This run uses the IHP SG13G2 PDK with a modified .lib file. The gates' delay, capacitance and power values were changed, so the results differ from those of the original IHP SG13G2. The other PDK files (.lef, .gds, wire RC) are unchanged.

<file path="config.mk">
export PLATFORM = ihp-sg13g2
export DESIGN_NAME = anim_scheduler
export DESIGN_NICKNAME = d
export VERILOG_FILES = /design/src/rtl/anim_pkg.sv /design/src/rtl/anim_scheduler_sel_debouncer.sv /design/src/rtl/anim_scheduler.sv
export SDC_FILE = /design/constraint.sdc
export NUM_CORES = 1
export LEC_CHECK = 0
export BUFFER_PORTS_ARGS = -buffer_cell sg13g2_buf_2
export CORE_UTILIZATION = 40
export CTS_CLUSTER_SIZE = 8
export DETAILED_ROUTE_END_ITERATION = 10
export LIB_FILES = /design/modified/sg13g2_stdcell_typ_1p20V_25C.lib
export PLACE_DENSITY = 0.64
export SLEW_MARGIN = 10
export SYNTH_ARGS = -nofsm -noshare
export SYNTH_HDL_FRONTEND = slang
export SYNTH_SLANG_ARGS = --single-unit
</file>
<file path="constraint.sdc">
create_clock -name clk -period 1.7 [get_ports clk]
set_input_delay 0.085 -clock clk [delete_from_list [all_inputs] [get_ports clk]]
set_output_delay 0.085 -clock clk [all_outputs]
set_load 0.005 [all_outputs]
</file>
<file path="src/rtl/anim_pkg.sv">
// Shared encodings for the sprite animation scheduler.
package anim_pkg;

  // Speed-mode encodings as seen on speed_mode_in / speed_mode.
  localparam logic [1:0] SPD_STOP    = 2'b00;
  localparam logic [1:0] SPD_SLOW    = 2'b01;
  localparam logic [1:0] SPD_FAST    = 2'b10;
  localparam logic [1:0] SPD_DEFAULT = 2'b11;

  // Width of the free-running frame counter.
  localparam int FC_W = 7;

  // Scheduler state, visible on run_state for checkers.
  typedef enum logic [1:0] {
    ST_STOP = 2'd0,
    ST_RUN  = 2'd1,
    ST_STEP = 2'd2
  } run_state_t;

endpackage

</file>
<file path="src/rtl/anim_scheduler_sel_debouncer.sv">
// Two-flop synchronizer plus frame-sampled stability filter for a user selection.
// A new value must be seen unchanged on DEB_FRAMES consecutive frame strobes
// before it replaces the committed value. commit_now flags the strobe on which
// that happens so the caller can react in the same cycle; cand is the value
// being committed.
module sel_debouncer #(
  parameter int             W          = 2,
  parameter int             DEB_FRAMES = 3,
  parameter logic [W-1:0]   RESET_VAL  = '0
) (
  input  logic         clk,
  input  logic         reset,
  input  logic         frame_start,
  input  logic [W-1:0] raw,
  output logic [W-1:0] sel,
  output logic [W-1:0] cand,
  output logic         commit_now
);

  localparam int             CNT_W   = $clog2(DEB_FRAMES + 1);
  localparam logic [CNT_W-1:0] DEB_LIM = CNT_W'(DEB_FRAMES);

  logic [W-1:0]     sync1;
  logic [W-1:0]     sync2;
  logic [CNT_W-1:0] cnt;
  logic [CNT_W-1:0] cnt_inc;

  // Stable-count step and same-cycle commit indication.
  always_comb begin
    cnt_inc    = cnt + CNT_W'(1);
    commit_now = frame_start && (sync2 == cand) && (sync2 != sel) && (cnt_inc == DEB_LIM);
  end

  // Synchronize the raw input and run the per-frame stability counter.
  always_ff @(posedge clk or posedge reset) begin
    if (reset) begin
      sync1 <= '0;
      sync2 <= '0;
      cand  <= RESET_VAL;
      sel   <= RESET_VAL;
      cnt   <= '0;
    end else begin
      sync1 <= raw;
      sync2 <= sync1;
      if (frame_start) begin
        if (sync2 != cand) begin
          cand <= sync2;
          cnt  <= CNT_W'(1);
        end else if (sync2 != sel) begin
          if (cnt_inc == DEB_LIM) begin
            sel <= cand;
            cnt <= '0;
          end else begin
            cnt <= cnt_inc;
          end
        end else begin
          cnt <= '0;
        end
      end
    end
  end

endmodule

</file>
<file path="src/rtl/anim_scheduler.sv">
// Frame-rate controller for the sprite animation path.
// Advances the animation frame index from per-frame strobes at a rate chosen
// by the debounced speed selection, supports stop and single-step, and raises
// a sound trigger on every animation-cycle wrap.
//
// Sound handshake: snd_req rises in the cycle after a wrapping advance and is
// held until snd_ack is sampled high on a clock edge; snd_req is low in the
// following cycle. snd_ack while snd_req is low is ignored, and a wrap while
// snd_req is already high does not queue another request.
module anim_scheduler
  import anim_pkg::*;
#(
  parameter int NUM_FRAMES  = 4,
  parameter int FRAME_W     = 2,
  parameter int SLOW_DIV    = 4,
  parameter int FAST_DIV    = 2,
  parameter int DEFAULT_DIV = 64,
  parameter int DEB_FRAMES  = 3
) (
  input  logic               clk,
  input  logic               reset,
  input  logic               frame_start,
  input  logic [1:0]         speed_mode_in,
  input  logic [1:0]         bg_sel_in,
  input  logic               step_in,
  input  logic               snd_ack,
  output logic [FRAME_W-1:0] frame_num,
  output logic [FC_W-1:0]    frame_counter,
  output logic [1:0]         speed_mode,
  output logic [1:0]         bg_sel,
  output logic               snd_req,
  output logic [1:0]         run_state
);

  localparam logic [6:0]         SLOW_LAST    = 7'(SLOW_DIV - 1);
  localparam logic [6:0]         FAST_LAST    = 7'(FAST_DIV - 1);
  localparam logic [6:0]         DEFAULT_LAST = 7'(DEFAULT_DIV - 1);
  localparam logic [FRAME_W-1:0] LAST_FRAME   = FRAME_W'(NUM_FRAMES - 1);

  run_state_t state;
  logic [6:0] div_cnt;
  logic [6:0] div_last;
  logic       step_s1, step_s2, step_d, step_pend, step_edge;
  logic       spd_commit;
  logic [1:0] spd_cand;
  logic [1:0] mode_eff;
  logic       advance, wrap;
  logic       bg_commit_unused;
  logic [1:0] bg_cand_unused;

  sel_debouncer #(.W(2), .DEB_FRAMES(DEB_FRAMES), .RESET_VAL(SPD_DEFAULT)) u_speed_deb (
    .clk         (clk),
    .reset       (reset),
    .frame_start (frame_start),
    .raw         (speed_mode_in),
    .sel         (speed_mode),
    .cand        (spd_cand),
    .commit_now  (spd_commit)
  );

  sel_debouncer #(.W(2), .DEB_FRAMES(DEB_FRAMES), .RESET_VAL(2'b00)) u_bg_deb (
    .clk         (clk),
    .reset       (reset),
    .frame_start (frame_start),
    .raw         (bg_sel_in),
    .sel         (bg_sel),
    .cand        (bg_cand_unused),
    .commit_now  (bg_commit_unused)
  );

  assign run_state = state;

  // Divider length, effective mode after this strobe, and advance/wrap decode.
  always_comb begin
    div_last = DEFAULT_LAST;
    case (speed_mode)
      SPD_SLOW: div_last = SLOW_LAST;
      SPD_FAST: div_last = FAST_LAST;
      default:  div_last = DEFAULT_LAST;
    endcase
    mode_eff  = spd_commit ? spd_cand : speed_mode;
    step_edge = step_s2 & ~step_d;
    // A strobe that commits a new speed never advances in RUN; STEP always does.
    advance   = frame_start &&
                (((state == ST_RUN) && !spd_commit && (div_cnt == div_last)) ||
                 (state == ST_STEP));
    wrap      = advance && (frame_num == LAST_FRAME);
  end

  // Step button synchronizer and edge history.
  always_ff @(posedge clk or posedge reset) begin
    if (reset) begin
      step_s1 <= 1'b0;
      step_s2 <= 1'b0;
      step_d  <= 1'b0;
    end else begin
      step_s1 <= step_in;
      step_s2 <= step_s1;
      step_d  <= step_s2;
    end
  end

  // Run/stop/step FSM with divider and pending-step latch.
  always_ff @(posedge clk or posedge reset) begin
    if (reset) begin
      state     <= ST_RUN;
      div_cnt   <= '0;
      step_pend <= 1'b0;
    end else begin
      if (step_edge && (state != ST_RUN)) step_pend <= 1'b1;
      case (state)
        ST_RUN: begin
          if (frame_start) begin
            if (spd_commit) begin
              div_cnt <= '0;
              if (spd_cand == SPD_STOP) state <= ST_STOP;
            end else if (div_cnt == div_last) begin
              div_cnt <= '0;
            end else begin
              div_cnt <= div_cnt + 7'd1;
            end
          end
        end
        ST_STOP: begin
          if (frame_start && spd_commit && (spd_cand != SPD_STOP)) begin
            state     <= ST_RUN;
            div_cnt   <= '0;
            step_pend <= 1'b0;
          end else if (step_pend) begin
            state <= ST_STEP;
          end
        end
        ST_STEP: begin
          if (frame_start) begin
            step_pend <= 1'b0;
            div_cnt   <= '0;
            state     <= (mode_eff != SPD_STOP) ? ST_RUN : ST_STOP;
          end
        end
        default: state <= ST_RUN;
      endcase
    end
  end

  // Frame index and free-running frame counter.
  always_ff @(posedge clk or posedge reset) begin
    if (reset) begin
      frame_num     <= '0;
      frame_counter <= '0;
    end else begin
      if (frame_start) frame_counter <= frame_counter + FC_W'(1);
      if (advance)     frame_num     <= frame_num + FRAME_W'(1);
    end
  end

  // Sound trigger request, cleared by an acknowledge.
  always_ff @(posedge clk or posedge reset) begin
    if (reset) begin
      snd_req <= 1'b0;
    end else if (snd_req && snd_ack) begin
      snd_req <= 1'b0;
    end else if (wrap) begin
      snd_req <= 1'b1;
    end
  end

endmodule
</file>
<file path="ihp-sg13g2_excerpts/config.mk">
# Excerpt of ihp-sg13g2/config.mk
# A value set with ?= is a default, which the design's own settings replace.
export DONT_USE_CELLS += \
sg13g2_lgcp_1 \
sg13g2_sighold \
sg13g2_slgcp_1 \
sg13g2_dfrbp_2
export IO_PLACER_V ?= Metal2
export IO_PLACER_H ?= Metal3
export MIN_ROUTING_LAYER    ?= Metal2
export MAX_ROUTING_LAYER    ?= Metal5
</file>
<file path="ihp-sg13g2_excerpts/tech.lef">
# Excerpt of ihp-sg13g2/lef/sg13g2_tech.lef
LAYER Metal1
  TYPE ROUTING ;
  DIRECTION HORIZONTAL ;
  PITCH 0.42 ;
  WIDTH 0.16 ;
END Metal1
LAYER Metal2
  TYPE ROUTING ;
  DIRECTION VERTICAL ;
  PITCH 0.48 ;
  WIDTH 0.20 ;
END Metal2
LAYER Metal3
  TYPE ROUTING ;
  DIRECTION HORIZONTAL ;
  PITCH 0.42 ;
  WIDTH 0.20 ;
END Metal3
LAYER Metal4
  TYPE ROUTING ;
  DIRECTION VERTICAL ;
  PITCH 0.48 ;
  WIDTH 0.20 ;
END Metal4
LAYER Metal5
  TYPE ROUTING ;
  DIRECTION HORIZONTAL ;
  PITCH 0.42 ;
  WIDTH 0.20 ;
END Metal5
# Excerpt of ihp-sg13g2/lef/sg13g2_stdcell.lef
SITE CoreSite
  CLASS CORE ;
  SIZE 0.48 BY 3.78 ;
END CoreSite
</file>
<file path="ihp-sg13g2_excerpts/setRC.tcl">
# Excerpt of ihp-sg13g2/setRC.tcl
# kohm/um and pF/um, for estimates until the routed wires are extracted.
set_layer_rc -layer Metal2 -resistance 2.53519E-03 -capacitance 1.69121E-04
set_layer_rc -layer Metal3 -resistance 1.54329E-03 -capacitance 1.82832E-04
set_layer_rc -layer Metal4 -resistance 6.31424E-04 -capacitance 1.66454E-04
set_layer_rc -layer Metal5 -resistance 6.84051E-04 -capacitance 8.57431E-05
set_wire_rc -signal -resistance 2.07259E-03 -capacitance 1.73072E-04
set_wire_rc -clock -resistance 2.48603E-03 -capacitance 1.44812E-04
</file>
<file path="ihp-sg13g2_excerpts/modified/cells.lib">
/* modified .lib (not the original values) */
/* An excerpt, not the whole library; the values are the modified ones that the flow read. It holds,
   for a selection of cell families, the type with the most total area after synthesis of the first
   run. Some cells of the worst setup path after layout of the first run are included. Delay tables
   are given for some arcs of that path, cut to the rows and columns near its slews and loads. Where
   several tables fit an arc's edges, the slowest sets its delay; tables that set no delay on this
   path are left out. Further tables are examples, with their first few index points only.
   Everything else is left out. */
/* /design/modified/sg13g2_stdcell_typ_1p20V_25C.lib (modified) */
library (sg13g2_stdcell_typ_1p20V_25C) {
  delay_model : table_lookup;
  capacitive_load_unit (1,pf);
  leakage_power_unit : "1pW";
  time_unit : "1ns";
  voltage_unit : "1V";
  nom_voltage : 1.2;
  power_lut_template (POWER_7x7ds1) {
    variable_1 : input_transition_time;
    variable_2 : total_output_net_capacitance;
  }
  lu_table_template (TIMING_DELAY_7x7ds1) {
    variable_1 : input_net_transition;
    variable_2 : total_output_net_capacitance;
  }
  power_lut_template (passive_POWER_7x1ds1) {
    variable_1 : input_transition_time;
  }
  cell (sg13g2_a21oi_1) {
    area : 9.072;
    cell_leakage_power : 112.187;
    pin (Y) {
      direction : "output";
      function : "!((A1*A2)+B1)";
      max_capacitance : 0.3;
      timing () {
        related_pin : "A1";
        timing_sense : negative_unate;
        timing_type : combinational;
        cell_rise (TIMING_DELAY_7x7ds1) {
          index_1 ("0.0186, 0.0966");
          index_2 ("0.001, 0.0234");
          values ( \
            "0.0492557, 0.187638", \
            "0.0762802, 0.22172" \
          );
        }
      }
    }
    pin (A1) {
      direction : "input";
      capacitance : 0.00379754;
    }
    pin (A2) {
      direction : "input";
      capacitance : 0.00384236;
    }
    pin (B1) {
      direction : "input";
      capacitance : 0.00362665;
    }
  }
  cell (sg13g2_and2_1) {
    area : 9.072;
    cell_leakage_power : 202.287;
    pin (X) {
      direction : "output";
      function : "(A*B)";
      max_capacitance : 0.3;
      timing () {
        related_pin : "A";
        timing_sense : positive_unate;
        timing_type : combinational;
        cell_rise (TIMING_DELAY_7x7ds1) {
          index_1 ("0.0186, 0.0966, 0.174");
          index_2 ("0.001, 0.0234");
          values ( \
            "0.125302, 0.255305", \
            "0.186141, 0.317983", \
            "0.226065, 0.359469" \
          );
        }
      }
    }
    pin (A) {
      direction : "input";
      capacitance : 0.0029748;
    }
    pin (B) {
      direction : "input";
      capacitance : 0.00296726;
    }
  }
  cell (sg13g2_buf_2) {
    area : 9.072;
    pin (X) {
      direction : "output";
      function : "A";
      max_capacitance : 0.6;
      timing () {
        related_pin : "A";
        timing_sense : positive_unate;
        timing_type : combinational;
        cell_fall (TIMING_DELAY_7x7ds1) {
          index_1 ("0.0966, 0.174, 0.3294");
          index_2 ("0.001, 0.0468");
          values ( \
            "0.102195, 0.168156", \
            "0.127241, 0.195202", \
            "0.162576, 0.235533" \
          );
        }
      }
    }
    pin (A) {
      direction : "input";
      capacitance : 0.00288119;
    }
  }
  cell (sg13g2_buf_4) {
    area : 14.5152;
    cell_leakage_power : 323.86;
    pin (X) {
      direction : "output";
      function : "A";
      max_capacitance : 1.2;
    }
    pin (A) {
      direction : "input";
      capacitance : 0.00407237;
    }
  }
  cell (sg13g2_dfrbpq_1) {
    area : 48.9888;
    cell_leakage_power : 505.411;
    pin (Q) {
      direction : "output";
      function : "IQ";
      max_capacitance : 0.3;
      timing () {
        related_pin : "CLK";
        timing_sense : non_unate;
        timing_type : rising_edge;
        cell_fall (TIMING_DELAY_7x7ds1) {
          index_1 ("0.0186, 0.0966, 0.174");
          index_2 ("0.001, 0.0234");
          values ( \
            "0.200571, 0.271853", \
            "0.249462, 0.320909", \
            "0.28233, 0.353739" \
          );
        }
      }
    }
    pin (CLK) {
      direction : "input";
      capacitance : 0.00315744;
      internal_power () {
        rise_power (passive_POWER_7x1ds1) {
          index_1 ("0.0186, 0.0966, 0.174");
          values ( \
            "0.0108259, 0.0104473, 0.0104732" \
          );
        }
      }
    }
    pin (D) {
      direction : "input";
      capacitance : 0.00161837;
    }
    pin (RESET_B) {
      direction : "input";
      capacitance : 0.00579879;
    }
    ff (IQ,IQN) {
      clear : "RESET_B'";
      clocked_on : "CLK";
      next_state : "D";
    }
  }
  cell (sg13g2_inv_1) {
    area : 5.4432;
    cell_leakage_power : 103.325;
    pin (Y) {
      direction : "output";
      function : "!(A)";
      max_capacitance : 0.3;
      timing () {
        related_pin : "A";
        timing_sense : negative_unate;
        timing_type : combinational;
        cell_rise (TIMING_DELAY_7x7ds1) {
          index_1 ("0.0186, 0.0966");
          index_2 ("0.001, 0.0234");
          values ( \
            "0.0222099, 0.0916887", \
            "0.0430201, 0.137569" \
          );
        }
      }
    }
    pin (A) {
      direction : "input";
      capacitance : 0.00309685;
    }
  }
  cell (sg13g2_mux2_1) {
    area : 18.144;
    cell_leakage_power : 266.046;
    pin (X) {
      direction : "output";
      function : "(!S*A0)+(S*A1)";
      max_capacitance : 0.3;
      timing () {
        related_pin : "A0";
        timing_sense : positive_unate;
        timing_type : combinational;
        cell_rise (TIMING_DELAY_7x7ds1) {
          index_1 ("0.0186, 0.0966, 0.174");
          index_2 ("0.001, 0.0234");
          values ( \
            "0.102647, 0.1944", \
            "0.148788, 0.240974", \
            "0.180187, 0.273533" \
          );
        }
      }
    }
    pin (A0) {
      direction : "input";
      capacitance : 0.00372594;
    }
    pin (A1) {
      direction : "input";
      capacitance : 0.00386538;
    }
    pin (S) {
      direction : "input";
      capacitance : 0.00676742;
    }
  }
  cell (sg13g2_nand3_1) {
    area : 9.072;
    cell_leakage_power : 64.5168;
    pin (Y) {
      direction : "output";
      function : "!(A*B*C)";
      max_capacitance : 0.3;
      internal_power () {
        related_pin : "C";
        rise_power (POWER_7x7ds1) {
          index_1 ("0.0186, 0.0966");
          index_2 ("0.001, 0.0234, 0.039");
          values ( \
            "0.00332957, 0.00334644, 0.00329036", \
            "0.003029, 0.00319539, 0.00318718" \
          );
        }
      }
    }
    pin (A) {
      direction : "input";
      capacitance : 0.00299496;
    }
    pin (B) {
      direction : "input";
      capacitance : 0.00312987;
    }
    pin (C) {
      direction : "input";
      capacitance : 0.00309834;
    }
  }
  cell (sg13g2_nand4_1) {
    area : 10.8864;
    pin (Y) {
      direction : "output";
      function : "!(A*B*C*D)";
      max_capacitance : 0.3;
      timing () {
        related_pin : "C";
        timing_sense : negative_unate;
        timing_type : combinational;
        cell_fall (TIMING_DELAY_7x7ds1) {
          index_1 ("0.174, 0.3294");
          index_2 ("0.001, 0.0234");
          values ( \
            "0.195193, 0.49794", \
            "0.237287, 0.572386" \
          );
        }
      }
    }
    pin (A) {
      direction : "input";
      capacitance : 0.00298587;
    }
    pin (B) {
      direction : "input";
      capacitance : 0.00313075;
    }
    pin (C) {
      direction : "input";
      capacitance : 0.00315023;
    }
    pin (D) {
      direction : "input";
      capacitance : 0.00311931;
    }
  }
  cell (sg13g2_nor2_1) {
    area : 7.2576;
    cell_leakage_power : 107.801;
    pin (Y) {
      direction : "output";
      function : "!(A+B)";
      max_capacitance : 0.3;
    }
    pin (A) {
      direction : "input";
      capacitance : 0.00361841;
    }
    pin (B) {
      direction : "input";
      capacitance : 0.00347368;
    }
  }
  cell (sg13g2_nor3_2) {
    area : 16.3296;
    pin (Y) {
      direction : "output";
      function : "!(A+B+C)";
      max_capacitance : 0.6;
      timing () {
        related_pin : "A";
        timing_sense : negative_unate;
        timing_type : combinational;
        cell_rise (TIMING_DELAY_7x7ds1) {
          index_1 ("0.0186, 0.0966, 0.174");
          index_2 ("0.001, 0.0468");
          values ( \
            "0.114505, 0.450201", \
            "0.15562, 0.495068", \
            "0.180031, 0.530717" \
          );
        }
      }
    }
    pin (A) {
      direction : "input";
      capacitance : 0.00685403;
    }
    pin (B) {
      direction : "input";
      capacitance : 0.00684464;
    }
    pin (C) {
      direction : "input";
      capacitance : 0.0066305;
    }
  }
  cell (sg13g2_o21ai_1) {
    area : 9.072;
    cell_leakage_power : 179.829;
    pin (Y) {
      direction : "output";
      function : "!((A1+A2)*B1)";
      max_capacitance : 0.3;
      timing () {
        related_pin : "A1";
        timing_sense : negative_unate;
        timing_type : combinational;
        cell_rise (TIMING_DELAY_7x7ds1) {
          index_1 ("0.0186, 0.0966, 0.174");
          index_2 ("0.001, 0.0234");
          values ( \
            "0.0661731, 0.221391", \
            "0.0943948, 0.253472", \
            "0.112745, 0.280927" \
          );
        }
      }
    }
    pin (A1) {
      direction : "input";
      capacitance : 0.00414701;
    }
    pin (A2) {
      direction : "input";
      capacitance : 0.00410894;
    }
    pin (B1) {
      direction : "input";
      capacitance : 0.00394784;
    }
  }
  cell (sg13g2_or4_1) {
    area : 14.5152;
    cell_leakage_power : 140.243;
    pin (X) {
      direction : "output";
      function : "(A+B+C+D)";
      max_capacitance : 0.3;
      timing () {
        related_pin : "A";
        timing_sense : positive_unate;
        timing_type : combinational;
        cell_rise (TIMING_DELAY_7x7ds1) {
          index_1 ("0.0186, 0.0966");
          index_2 ("0.001, 0.0234, 0.039");
          values ( \
            "0.06755, 0.137191, 0.181376", \
            "0.11063, 0.180118, 0.224318" \
          );
        }
      }
    }
    pin (A) {
      direction : "input";
      capacitance : 0.00318306;
    }
    pin (B) {
      direction : "input";
      capacitance : 0.00307149;
    }
    pin (C) {
      direction : "input";
      capacitance : 0.0030312;
    }
    pin (D) {
      direction : "input";
      capacitance : 0.00293022;
    }
  }
  cell (sg13g2_xnor2_1) {
    area : 14.5152;
    cell_leakage_power : 210.348;
    pin (Y) {
      direction : "output";
      function : "!(A^B)";
      max_capacitance : 0.3;
      timing () {
        related_pin : "B";
        timing_sense : positive_unate;
        timing_type : combinational;
        when : "A";
        cell_fall (TIMING_DELAY_7x7ds1) {
          index_1 ("0.0186, 0.0966");
          index_2 ("0.001, 0.0234");
          values ( \
            "0.0827309, 0.187668", \
            "0.119552, 0.227264" \
          );
        }
      }
      internal_power () {
        related_pin : "B";
        rise_power (POWER_7x7ds1) {
          index_1 ("0.0186, 0.0966, 0.174");
          index_2 ("0.001, 0.0234");
          values ( \
            "0.00835239, 0.00831768", \
            "0.00799834, 0.00816388", \
            "0.0080042, 0.00817851" \
          );
        }
      }
    }
    pin (A) {
      direction : "input";
      capacitance : 0.00618397;
    }
    pin (B) {
      direction : "input";
      capacitance : 0.00559714;
    }
  }
}
</file>
(results with the modified .lib)
# The excerpt's cells in the synthesized netlist of the first run
[synth_cells_by_type]
columns = ["cell", "count", "area_um2"]
rows = [
  ["dfrbpq_1", 43, 2106.5],
  ["nand3_1", 19, 172.4],
  ["xnor2_1", 11, 159.7],
  ["o21ai_1", 13, 117.9],
  ["mux2_1", 5, 90.7],
  ["inv_1", 15, 81.6],
  ["nand4_1", 7, 76.2],
  ["a21oi_1", 8, 72.6],
  ["nor2_1", 10, 72.6],
  ["nor3_2", 2, 32.7],
  ["buf_4", 2, 29.0],
  ["or4_1", 2, 29.0],
  ["and2_1", 2, 18.1],
  ["buf_2", 1, 9.1],
  ["types not in the excerpt (13)", 48, 489.7],
  ["all cells", 188, 3557.8],
]

# Slew, load and delay along the final worst setup path of the first run
# Extracted parasitics: loads include the wires, and delays are computed at the effective capacitance, not at the whole load.
[layout_launch]
path_type = "register -> register"
launch_clk_at_ns = 0.2465
[layout_arcs]
columns = ["cell", "arc", "edge_in_out", "input_wire_delay_ns", "input_transition_ns", "fanout", "load_cap_pF", "arc_delay_ns", "out_arrival_ns"]
rows = [
  ["dfrbpq_1", "CLK -> Q", "rise -> fall", 0.0000, 0.0488, 4, 0.0203, 0.2809, 0.5274],
  ["xnor2_1", "B -> Y", "fall -> fall", 0.0002, 0.0910, 2, 0.0136, 0.1774, 0.7050],
  ["nor3_2", "A -> Y", "fall -> rise", 0.0002, 0.1159, 4, 0.0156, 0.2707, 0.9759],
  ["nand4_1", "C -> Y", "rise -> fall", 0.0001, 0.2277, 1, 0.0036, 0.2457, 1.2217],
  ["buf_2", "A -> X", "fall -> fall", 0.0000, 0.1617, 8, 0.0319, 0.1685, 1.3902],
  ["nand3_1", "B -> Y", "fall -> rise", 0.0006, 0.0671, 1, 0.0041, 0.0902, 1.4809],
  ["nand3_1", "B -> Y", "rise -> fall", 0.0000, 0.1203, 1, 0.0040, 0.1660, 1.6469],
]
[layout_path_end]
t_arrival_ns = 1.6469
t_required_ns = 1.7684
path_slack_ns = 0.1215

(results with the modified .lib)
==> results of run 1 <==
per-stage QoR:
stage | total power [µW] | util, % | instance area (µm²) | TNS, ps | hold WS, ps
finish | 2840 | 48.8 | 4140 | 0 | 69.2
detailed placement | 2420 | 45.1 | 3830 | 0 | 191
global placement | 2410 | 45.1 | 3830 | 0 | 190
global route | 3010 | 48.8 | 4140 | -12.1 | 43.8
floorplan | 2200 | - | 3560 | 0 | 127
CTS | 2860 | 48.0 | 4070 | 0 | 55.3
final cells by class:
type	count	area, µm²
inverter	16	88.9
clock inverter	5	27.2
clock buffer	9	131
multi-input combinational	125	1320
timing repair buffer	50	455
sequential	43	2110
fill	501	4350
Yosys cell counts:
library cell,n,share of area [%]
nand2b_1,3,0.76
nor2_1,10,2.0
buf_2,1,0.25
buf_1,1,0.20
a22oi_1,6,1.8
nor3_2,2,0.92
a21o_1,3,1.1
a21oi_1,8,2.0
or3_1,2,0.71
xor2_1,7,2.9
nand4_1,7,2.1
nand3_1,19,4.8
mux2_1,5,2.5
nand2_1,15,3.1
inv_2,1,0.20
or4_1,2,0.82
and2_1,2,0.51
buf_4,2,0.82
nand3b_1,2,0.71
nor3_1,2,0.51
dfrbpq_1,43,59
a21oi_2,1,0.41
inv_1,15,2.3
o21ai_1,13,3.3
xnor2_1,11,4.5
and4_1,1,0.41
nor2b_1,4,1.0
per-layer routing:
layer | wire [µm] | track usage, % | vias up
Metal3 | 2410 | 7.74 | 20
Metal4 | 102 | 0 | 3
Metal5 | 26 | 0 | -
Metal2 | 2860 | 12.5 | 654
Metal1 | - | - | 799
worst paths after layout:
check | to | slack (ps) | cells after the start
worst max-delay path | div_cnt[3] | 120 | 6
worst min-delay path | frame_counter[0] | 70 | 2
worst max register to register | div_cnt[3] | 120 | 6
worst min register to register | u_bg_deb.sync2[1] | 260 | 0
max in group asynchronous | frame_counter[5] | 970 | 4
min in group asynchronous | snd_req | 210 | 2
what timing repair did:
action,CTS,global route
hold buffers,5,0
endpoints found under the hold margin,5,0
endpoints found under the setup margin,0,5
resized for setup,0,7
setup buffers,0,7
cells by family (layout without fill, tap and decap cells):
kind of cell           Yosys count  in the layout  share of synthesized area [%]
AND/OR/NAND/NOR                 71             71                           18.5
flip-flops                      43             43                           59.2
AO/OA/AOI/OAI                   31             31                           8.66
buffers and inverters           20             80                           3.77
XOR/XNOR                        18             18                           7.34
multiplexers                     5              5                           2.55
power groups by stage:
stage / logic (µW) / registers (µW) / clock network [µW]
floorplan: 425 / 1780 / 0
global placement: 614 / 1790 / 0
detailed placement: 617 / 1800 / 0
CTS: 629 / 1780 / 445
global route: 701 / 1810 / 490
finish: 628 / 1790 / 427
critical path, cell delays in order (launching register included):
cell	delay [ps]
dfrbpq_1	280
xnor2_1	180
nor3_2	270
nand4_1	250
buf_2	170
nand3_1	90
nand3_1	170
==> flow_summary.toml, run 1 <==
[run_status]
status = "completed"

[worst_setup_path]
end_kind = "flop"
setup.worst_path.start = "u_speed_deb.cand[1]"
r2r-start = "u_speed_deb.cand[1]"
path_class = "reg -> reg"
cp-start-kind = "flop"
arrival_ps = 1650
critPathRequiredTime_ps = 1770
cp_max_fo = 8

[power]
p_sw_share_pct = 25.2
seqPwrFrac_pct = 62.9
ir_drop_mv = 6.41
internal_power_uw = 2130
p_sw_uw = 716
clkPwrFrac_pct = 15.0
powerDensity_nw_per_um2 = 686
combPwrFrac_pct = 22.1
total_leakage_power_uw = 0.249

[placement]
dp_hpwl_um = 3930
io_buffers = 24
dp_slack_ps = 117
globalplace.congestion = 0.489
placedCellCount = 222

[floorplan]
rows = 24
die_w_um = 129
initial_utilization_pct = 41.9
pin_count = 25
chipHeight_um = 129
core_area_um2 = 8490
nWellTaps = 0
die_area_um2 = 16700

[global_routing]
grtUsageTotal_pct = 4.92
grt_max_degree = 9
overflow = 0
grt_first_pass_wirelength_um = 8750
grt_pass1_vias = 1497
antenna_found_initial = 0

[clocking]
root_buffer = "buf_4"
numCtsBuffers = 9
clk-insertion-delay-late_ps = 250
cts_tree = "built"
h-tree-depth = 3
cts.sinks = 43
clk_transition_reported_paths_ps = 50
clk_path_buf_depth = 2

[detailed_routing]
antenna_left = 0
viasPerCell = 5.95
vias = 1476
drc = 0
drt_iter0_drc = 74
firstDrtPassIters = 4
wl_per_cell_um = 21.8
drt_wl_total_um = 5400

[synthesis]
syn_inst = 188
ys_seq_area_share_pct = 59.2
ys_ff_latch = 43
synth.net_count = 197
yosys_warnings = 1
synth_area_um2 = 3560
synth_area_per_cell_um2 = 18.9
synth_cell_type_count = 27

[sta]
maxSlewViolCount = 0
fin_skew_ps = 3.82
hold_violations = 0
post-route-period-util_pct = 92.9
min_period_ps = 1580
max_freq_mhz = 634
setup_ws_ps = 121
final-setup-viol-count = 0
drv_fanout = 0
worst_pin_slew_ps = 398
max_slew_margin_pct = 84.1

[final_layout]
final_common_cell = "dfrbpq_1"
diodes = 0
reg.largest.list = "div_cnt: 7 flops, frame_counter: 7 flops"
drive_gt1_share_pct = 18.1
nets = 254
area_delta_synth_final_pct = 16.4
finalNonFillerCells = 248
final_cell_mix = "39 x dfrbpq_1, 26 x buf_2, 20 x inv_1"

[flow_run]
cap_violations = 0

[worst_hold_path]
min_path_type = "in -> reg"
worst_hold_startpoint = "frame_start"
(Power assumes the default switching activity.)
==> run 2, diff against run 1 <==
--- a/config.mk
+++ b/config.mk
@@ -5,12 +5,14 @@
 export SDC_FILE = /design/constraint.sdc
 export NUM_CORES = 1
 export LEC_CHECK = 0
-export BUFFER_PORTS_ARGS = -buffer_cell sg13g2_buf_2
+export BUFFER_PORTS_ARGS = -buffer_cell sg13g2_buf_4
 export CORE_UTILIZATION = 40
+export CTS_CLUSTER_DIAMETER = 60
 export CTS_CLUSTER_SIZE = 8
 export DETAILED_ROUTE_END_ITERATION = 10
 export LIB_FILES = /design/modified/sg13g2_stdcell_typ_1p20V_25C.lib
 export PLACE_DENSITY = 0.64
+export RECOVER_POWER = 100
 export SLEW_MARGIN = 10
 export SYNTH_ARGS = -nofsm -noshare
 export SYNTH_HDL_FRONTEND = slang
(results with the modified .lib)
==> run 2 against run 1 <==
Global-route usage grew 0.075 points. Final area grew 2.4%. Sequential share of layout area shrank 1.2 points. Clock power is essentially flat. Non-clock buffer count shrank 2. Register-to-register slack lost 60 ps. Die area is the same. Combinational power grew 8.0%. Critical path type unchanged. Critical endpoint is now div_cnt[6].
==> flow_summary.toml, run 2 (same netlist as run 1, synthesis figures left out) <==
[detailed_routing]
drc = 0
wl_metal3_um = 2510
wl_per_cell_um = 22.6
viasPerCell = 5.95
drt_wl_total_um = 5560
wl_metal4_um = 98
drt_iter0_drc = 63
firstDrtPassIters = 4
vias = 1463
antenna_left = 0
wl_metal2_um = 2950

[sta]
post-route-period-util_pct = 96.2
setup_ws_ps = 64.3
min_period_ps = 1640
hold_violations = 0
rsz0062_at_grt = "true"
final-setup-viol-count = 0
fin_skew_ps = 6.48
drv_fanout = 0
max_slew_margin_pct = 83.8
max_freq_mhz = 611
worst_pin_slew_ps = 406
maxSlewViolCount = 0

[floorplan]
core_area_um2 = 8490
chipHeight_um = 129
nWellTaps = 0
pin_count = 25
rows = 24
die_area_um2 = 16700
initial_utilization_pct = 41.9
die_w_um = 129

[global_routing]
grt_pass1_vias = 1494
grtUsageTotal_pct = 4.99
overflow = 0
grt_first_pass_wirelength_um = 9080
grt_max_degree = 9
antenna_found_initial = 0

[clocking]
numCtsBuffers = 9
root_buffer = "buf_4"
h-tree-depth = 3
clk_path_buf_depth = 2
cts_tree = "built"
clk-insertion-delay-late_ps = 250
clk_transition_reported_paths_ps = 50
cts.sinks = 43

[run_status]
status = "completed"

[power]
internal_power_uw = 2160
seqPwrFrac_pct = 61.7
ir_drop_mv = 3.95
combPwrFrac_pct = 23.5
total_leakage_power_uw = 0.245
clkPwrFrac_pct = 14.8
powerDensity_nw_per_um2 = 680
p_sw_uw = 725
p_sw_share_pct = 25.1

[worst_setup_path]
end_kind = "flop"
reg2reg_slack_ps = 60
critPathRequiredTime_ps = 1760
r2r_cells = 6
r2r-start = "u_speed_deb.cand[0]"
rr_endpoint = "div_cnt[6]"
cp-start-kind = "flop"
arrival_ps = 1690
path_class = "reg -> reg"
cp_max_fo = 8

[placement]
placedCellCount = 226
globalplace.congestion = 0.486
dp_hpwl_um = 4070
dp_slack_ps = 107
io_buffers = 24

[worst_hold_path]
holdPathStages = 3
min_path_type = "in -> reg"
worst_hold_startpoint = "snd_ack"
worstHoldEndpoint = "snd_req"

[flow_run]
cap_violations = 0

[final_layout]
area_delta_synth_final_pct = 19.2
drive_gt1_share_pct = 8.54
nets = 252
final_common_cell = "dfrbpq_1"
reg.largest.list = "div_cnt: 7 flops, frame_counter: 7 flops"
finalNonFillerCells = 246
multiInputGateArea_um2 = 1310
seq_area_um2 = 2110
fillers = 489
diodes = 0
final_cell_mix = "39 x dfrbpq_1, 20 x inv_1, 20 x dlygate4sd2_1"
## run 2: changes by cell type in the layout (fill, tap and decap cells not counted)
cell,previous run,this run
buf_2,26,1
dlygate4sd2_1,0,20
buf_4,9,13
a21oi_1,7,8
a21oi_2,2,1
and2_1,1,2
and2_2,1,0
buf_1,19,18
nor3_1,2,3
nor3_2,2,1
## run 2: worst max-delay path: stages (launching register included)
cell and delay, ps:
dfrbpq_1 280, xnor2_1 170, nor3_2 250, nand4_1 240, buf_1 210, nand3_1 130
nand3_1 170
## run 2: what timing repair did
action,4_1_cts,5_1_grt
setup buffers,0,1
hold buffers,5,0
resized for setup,0,4
setup endpoints to repair,0,5
endpoints found under the hold margin,5,0
## run 2: stage by stage
stage / cell area, µm² / hold WS, ps / setup TNS [ps] / util [%] / power [µW]
after floorplan: 3560 / 127 / 0 / - / 2200
after global placement: 4000 / 192 / 0 / 47.1 / 2470
after detailed placement: 4000 / 192 / 0 / 47.1 / 2490
after CTS: 4230 / 85.9 / 0 / 49.9 / 2920
after global routing: 4240 / 78.1 / -110 / 49.9 / 3030
final: 4240 / 89.0 / 0 / 49.9 / 2880
## run 2: area by class of cell
| class | instances | area share (%) |
|---|---|---|
| Clock inverter | 5 | 0.642 |
| Sequential cell | 43 | 49.9 |
| Inverter | 16 | 2.10 |
| Timing Repair Buffer | 48 | 13.4 |
| Multi-Input combinational cell | 125 | 30.9 |
| Clock buffer | 9 | 3.08 |
## run 2: worst max-delay path by stage
stage / startpoint / end / slack, ps
2_1_floorplan: u_speed_deb.cand[0] / div_cnt[2] / 220
3_3_place_gp: u_speed_deb.sel[1] / frame_num[0] / 120
3_5_place_dp: u_speed_deb.sel[1] / frame_num[0] / 110
4_1_cts: u_speed_deb.cand[0] / div_cnt[6] / 70
5_1_grt: u_speed_deb.cand[0] / div_cnt[6] / -40
6_report: u_speed_deb.cand[0] / div_cnt[6] / 60
## run 2: power groups by stage
stage / combinational [µW] / clock (µW) / sequential [µW]
after floorplan: 425 / 0 / 1780
after global placement: 680 / 0 / 1790
after detailed placement: 689 / 0 / 1800
after CTS: 703 / 437 / 1780
after global routing: 747 / 477 / 1810
final: 678 / 426 / 1780
## run 2: per-layer routing
metal	GRT usage [%]	part of all wire, %
Metal2	12.3	53
Metal3	8.11	45
Metal4	0	1.8
Metal5	0	0
==> run 3, diff against run 2 <==
--- a/config.mk
+++ b/config.mk
@@ -6,6 +6,7 @@
 export NUM_CORES = 1
 export LEC_CHECK = 0
 export BUFFER_PORTS_ARGS = -buffer_cell sg13g2_buf_4
+export CORE_MARGIN = 20
 export CORE_UTILIZATION = 40
 export CTS_CLUSTER_DIAMETER = 60
 export CTS_CLUSTER_SIZE = 8
@@ -13,6 +14,7 @@
 export LIB_FILES = /design/modified/sg13g2_stdcell_typ_1p20V_25C.lib
 export PLACE_DENSITY = 0.64
 export RECOVER_POWER = 100
+export SKIP_CTS_REPAIR_TIMING = 1
 export SLEW_MARGIN = 10
 export SYNTH_ARGS = -nofsm -noshare
 export SYNTH_HDL_FRONTEND = slang
(results with the modified .lib)
==> run 3 against run 2 <==
Global-route usage decreased by 0.61 points. Power decreased by 0.88%. Critical path depth unchanged. Fmax increased by 3.3%. Utilization decreased by 0.51 points. Clock skew decreased by 3.1 ps. Final area decreased by 0.51%. Non-clock buffer count decreased by 2. Largest cell class unchanged.
==> flow_summary.toml, run 3 (same netlist as run 1, synthesis figures left out) <==
[detailed_routing]
vias = 1434
antenna_left = 0
viasPerCell = 5.88
drt_iter0_drc = 47
firstDrtPassIters = 4
drt_wl_total_um = 5490
wl_per_cell_um = 22.5
drc = 0

[worst_setup_path]
cp_max_fo = 6
critPathTopFamily = "simple AND/OR/NAND/NOR gates"
path_buf_inv = 1
arrival_ps = 1660
path_cells = "xnor2_1 -> nor3_2 -> buf_1 -> and2_2 -> nand2b_1 -> a22oi_1"
crit_slowest_cell = "and2_2"
cp-start-kind = "flop"
critPathRequiredTime_ps = 1780
path_class = "reg -> reg"
end_kind = "flop"
max_stage_delay_ps = 320

[global_routing]
overflow = 0
grt_max_degree = 9
grt_first_pass_wirelength_um = 8580
antenna_found_initial = 0
grt_pass1_vias = 1422
grtUsageTotal_pct = 4.38

[placement]
io_buffers = 24
globalplace.congestion = 0.473
dp_hpwl_um = 4090
placedCellCount = 225

[floorplan]
nWellTaps = 0
core_area_um2 = 8530
die_w_um = 134
chipHeight_um = 134
pin_count = 25
die_area_um2 = 18000
initial_utilization_pct = 41.7
rows = 24

[final_layout]
diodes = 0
area_delta_synth_final_pct = 18.6
final_cell_mix = "43 x dfrbpq_1, 22 x dlygate4sd2_1, 20 x inv_1"
drive_gt1_share_pct = 6.15
reg.largest.list = "div_cnt: 7 flops, frame_counter: 7 flops"
nets = 250
finalNonFillerCells = 244
final_common_cell = "dfrbpq_1"
fillers = 485

[clocking]
clk_path_buf_depth = 2
numCtsBuffers = 9
h-tree-depth = 3
root_buffer = "buf_4"
cts_tree = "built"
clk_transition_reported_paths_ps = 50
clk-insertion-delay-late_ps = 250
cts.sinks = 43

[sta]
max_slew_margin_pct = 85.1
maxSlewViolCount = 0
min_period_ps = 1580
final-setup-viol-count = 0
whs_ps = 79.6
max_freq_mhz = 632
hold_violations = 0
fin_setup_tns_ps = 0
drv_fanout = 0
fin_skew_ps = 3.34
post-route-period-util_pct = 93.1
rsz0062_at_grt = "false"
worst_pin_slew_ps = 374

[flow_run]
cap_violations = 0

[run_status]
status = "completed"

[power]
powerDensity_nw_per_um2 = 678
total_leakage_power_uw = 0.248
ir_drop_mv = 4.66

[worst_hold_path]
min_path_type = "in -> reg"
[run 3: cell types whose count changed in the layout (fill, tap and decap cells not counted), sizes merged]
| cell | before | now |
|---|---|---|
| buf | 32 | 28 |
| dlygate4sd2 | 20 | 22 |
[run 3: layout make-up]
type / count / area [µm²] / area share (%)
multi-input cells: 125 / 1320 / 31.3
repair buffers: 46 / 546 / 12.9
clock inverters: 5 / 27.2 / 0.645
flip-flops and latches: 43 / 2110 / 49.9
inverters: 16 / 88.9 / 2.11
clock buffers: 9 / 131 / 3.10
[run 3: worst register-to-register path: stages (launching register included)]
cell and delay (ps):
dfrbpq_1 280, xnor2_1 170, nor3_2 220, buf_1 180
and2_2 320, nand2b_1 140, a22oi_1 100
[run 3: layer usage]
metal   up-vias  global-route usage, %  routed length, µm  share of wire [%]
Metal2      621                   11.4               3080                 56
Metal4        0                      0                115                2.1
Metal5        -                      0                  0                  0
Metal3       24                   6.75               2300                 42
Metal1      789                      -                  -                  -
[run 3: path summary, 6_finish.rpt]
| kind | startpoint | to | slack [ps] | cells past startpoint |
|---|---|---|---|---|
| setup / recovery | u_speed_deb.cand[0] | run_state[0] | 120 | 6 |
| hold / removal | snd_ack | snd_req | 80 | 3 |
| setup reg to reg | u_speed_deb.cand[0] | run_state[0] | 120 | 6 |
| hold reg to reg | u_speed_deb.sync1[1] | u_speed_deb.sync2[1] | 260 | 0 |
| max in group asynchronous | reset | step_d | 700 | 4 |
| min in group asynchronous | reset | frame_counter[2] | 430 | 2 |
[run 3: metrics by stage]
stage / total power, µW / worst slack [ps] / util [%] / cell area (µm²)
global placement: 2480 / 137 / 46.7 / 3990
floorplan: 2200 / 217 / - / 3560
CTS: 2920 / 66.9 / 48.6 / 4140
detailed placement: 2490 / 87.9 / 46.7 / 3990
finish: 2860 / 117 / 49.4 / 4220
global route: 3010 / 16.6 / 49.4 / 4220
[run 3: where the power goes]
part / total (µW) / switching (µW) / internal, µW
Clock: 425 / 242 / 183
Sequential: 1770 / 148 / 1620
Combinational: 661 / 315 / 345
Total: 2860 / 706 / 2150
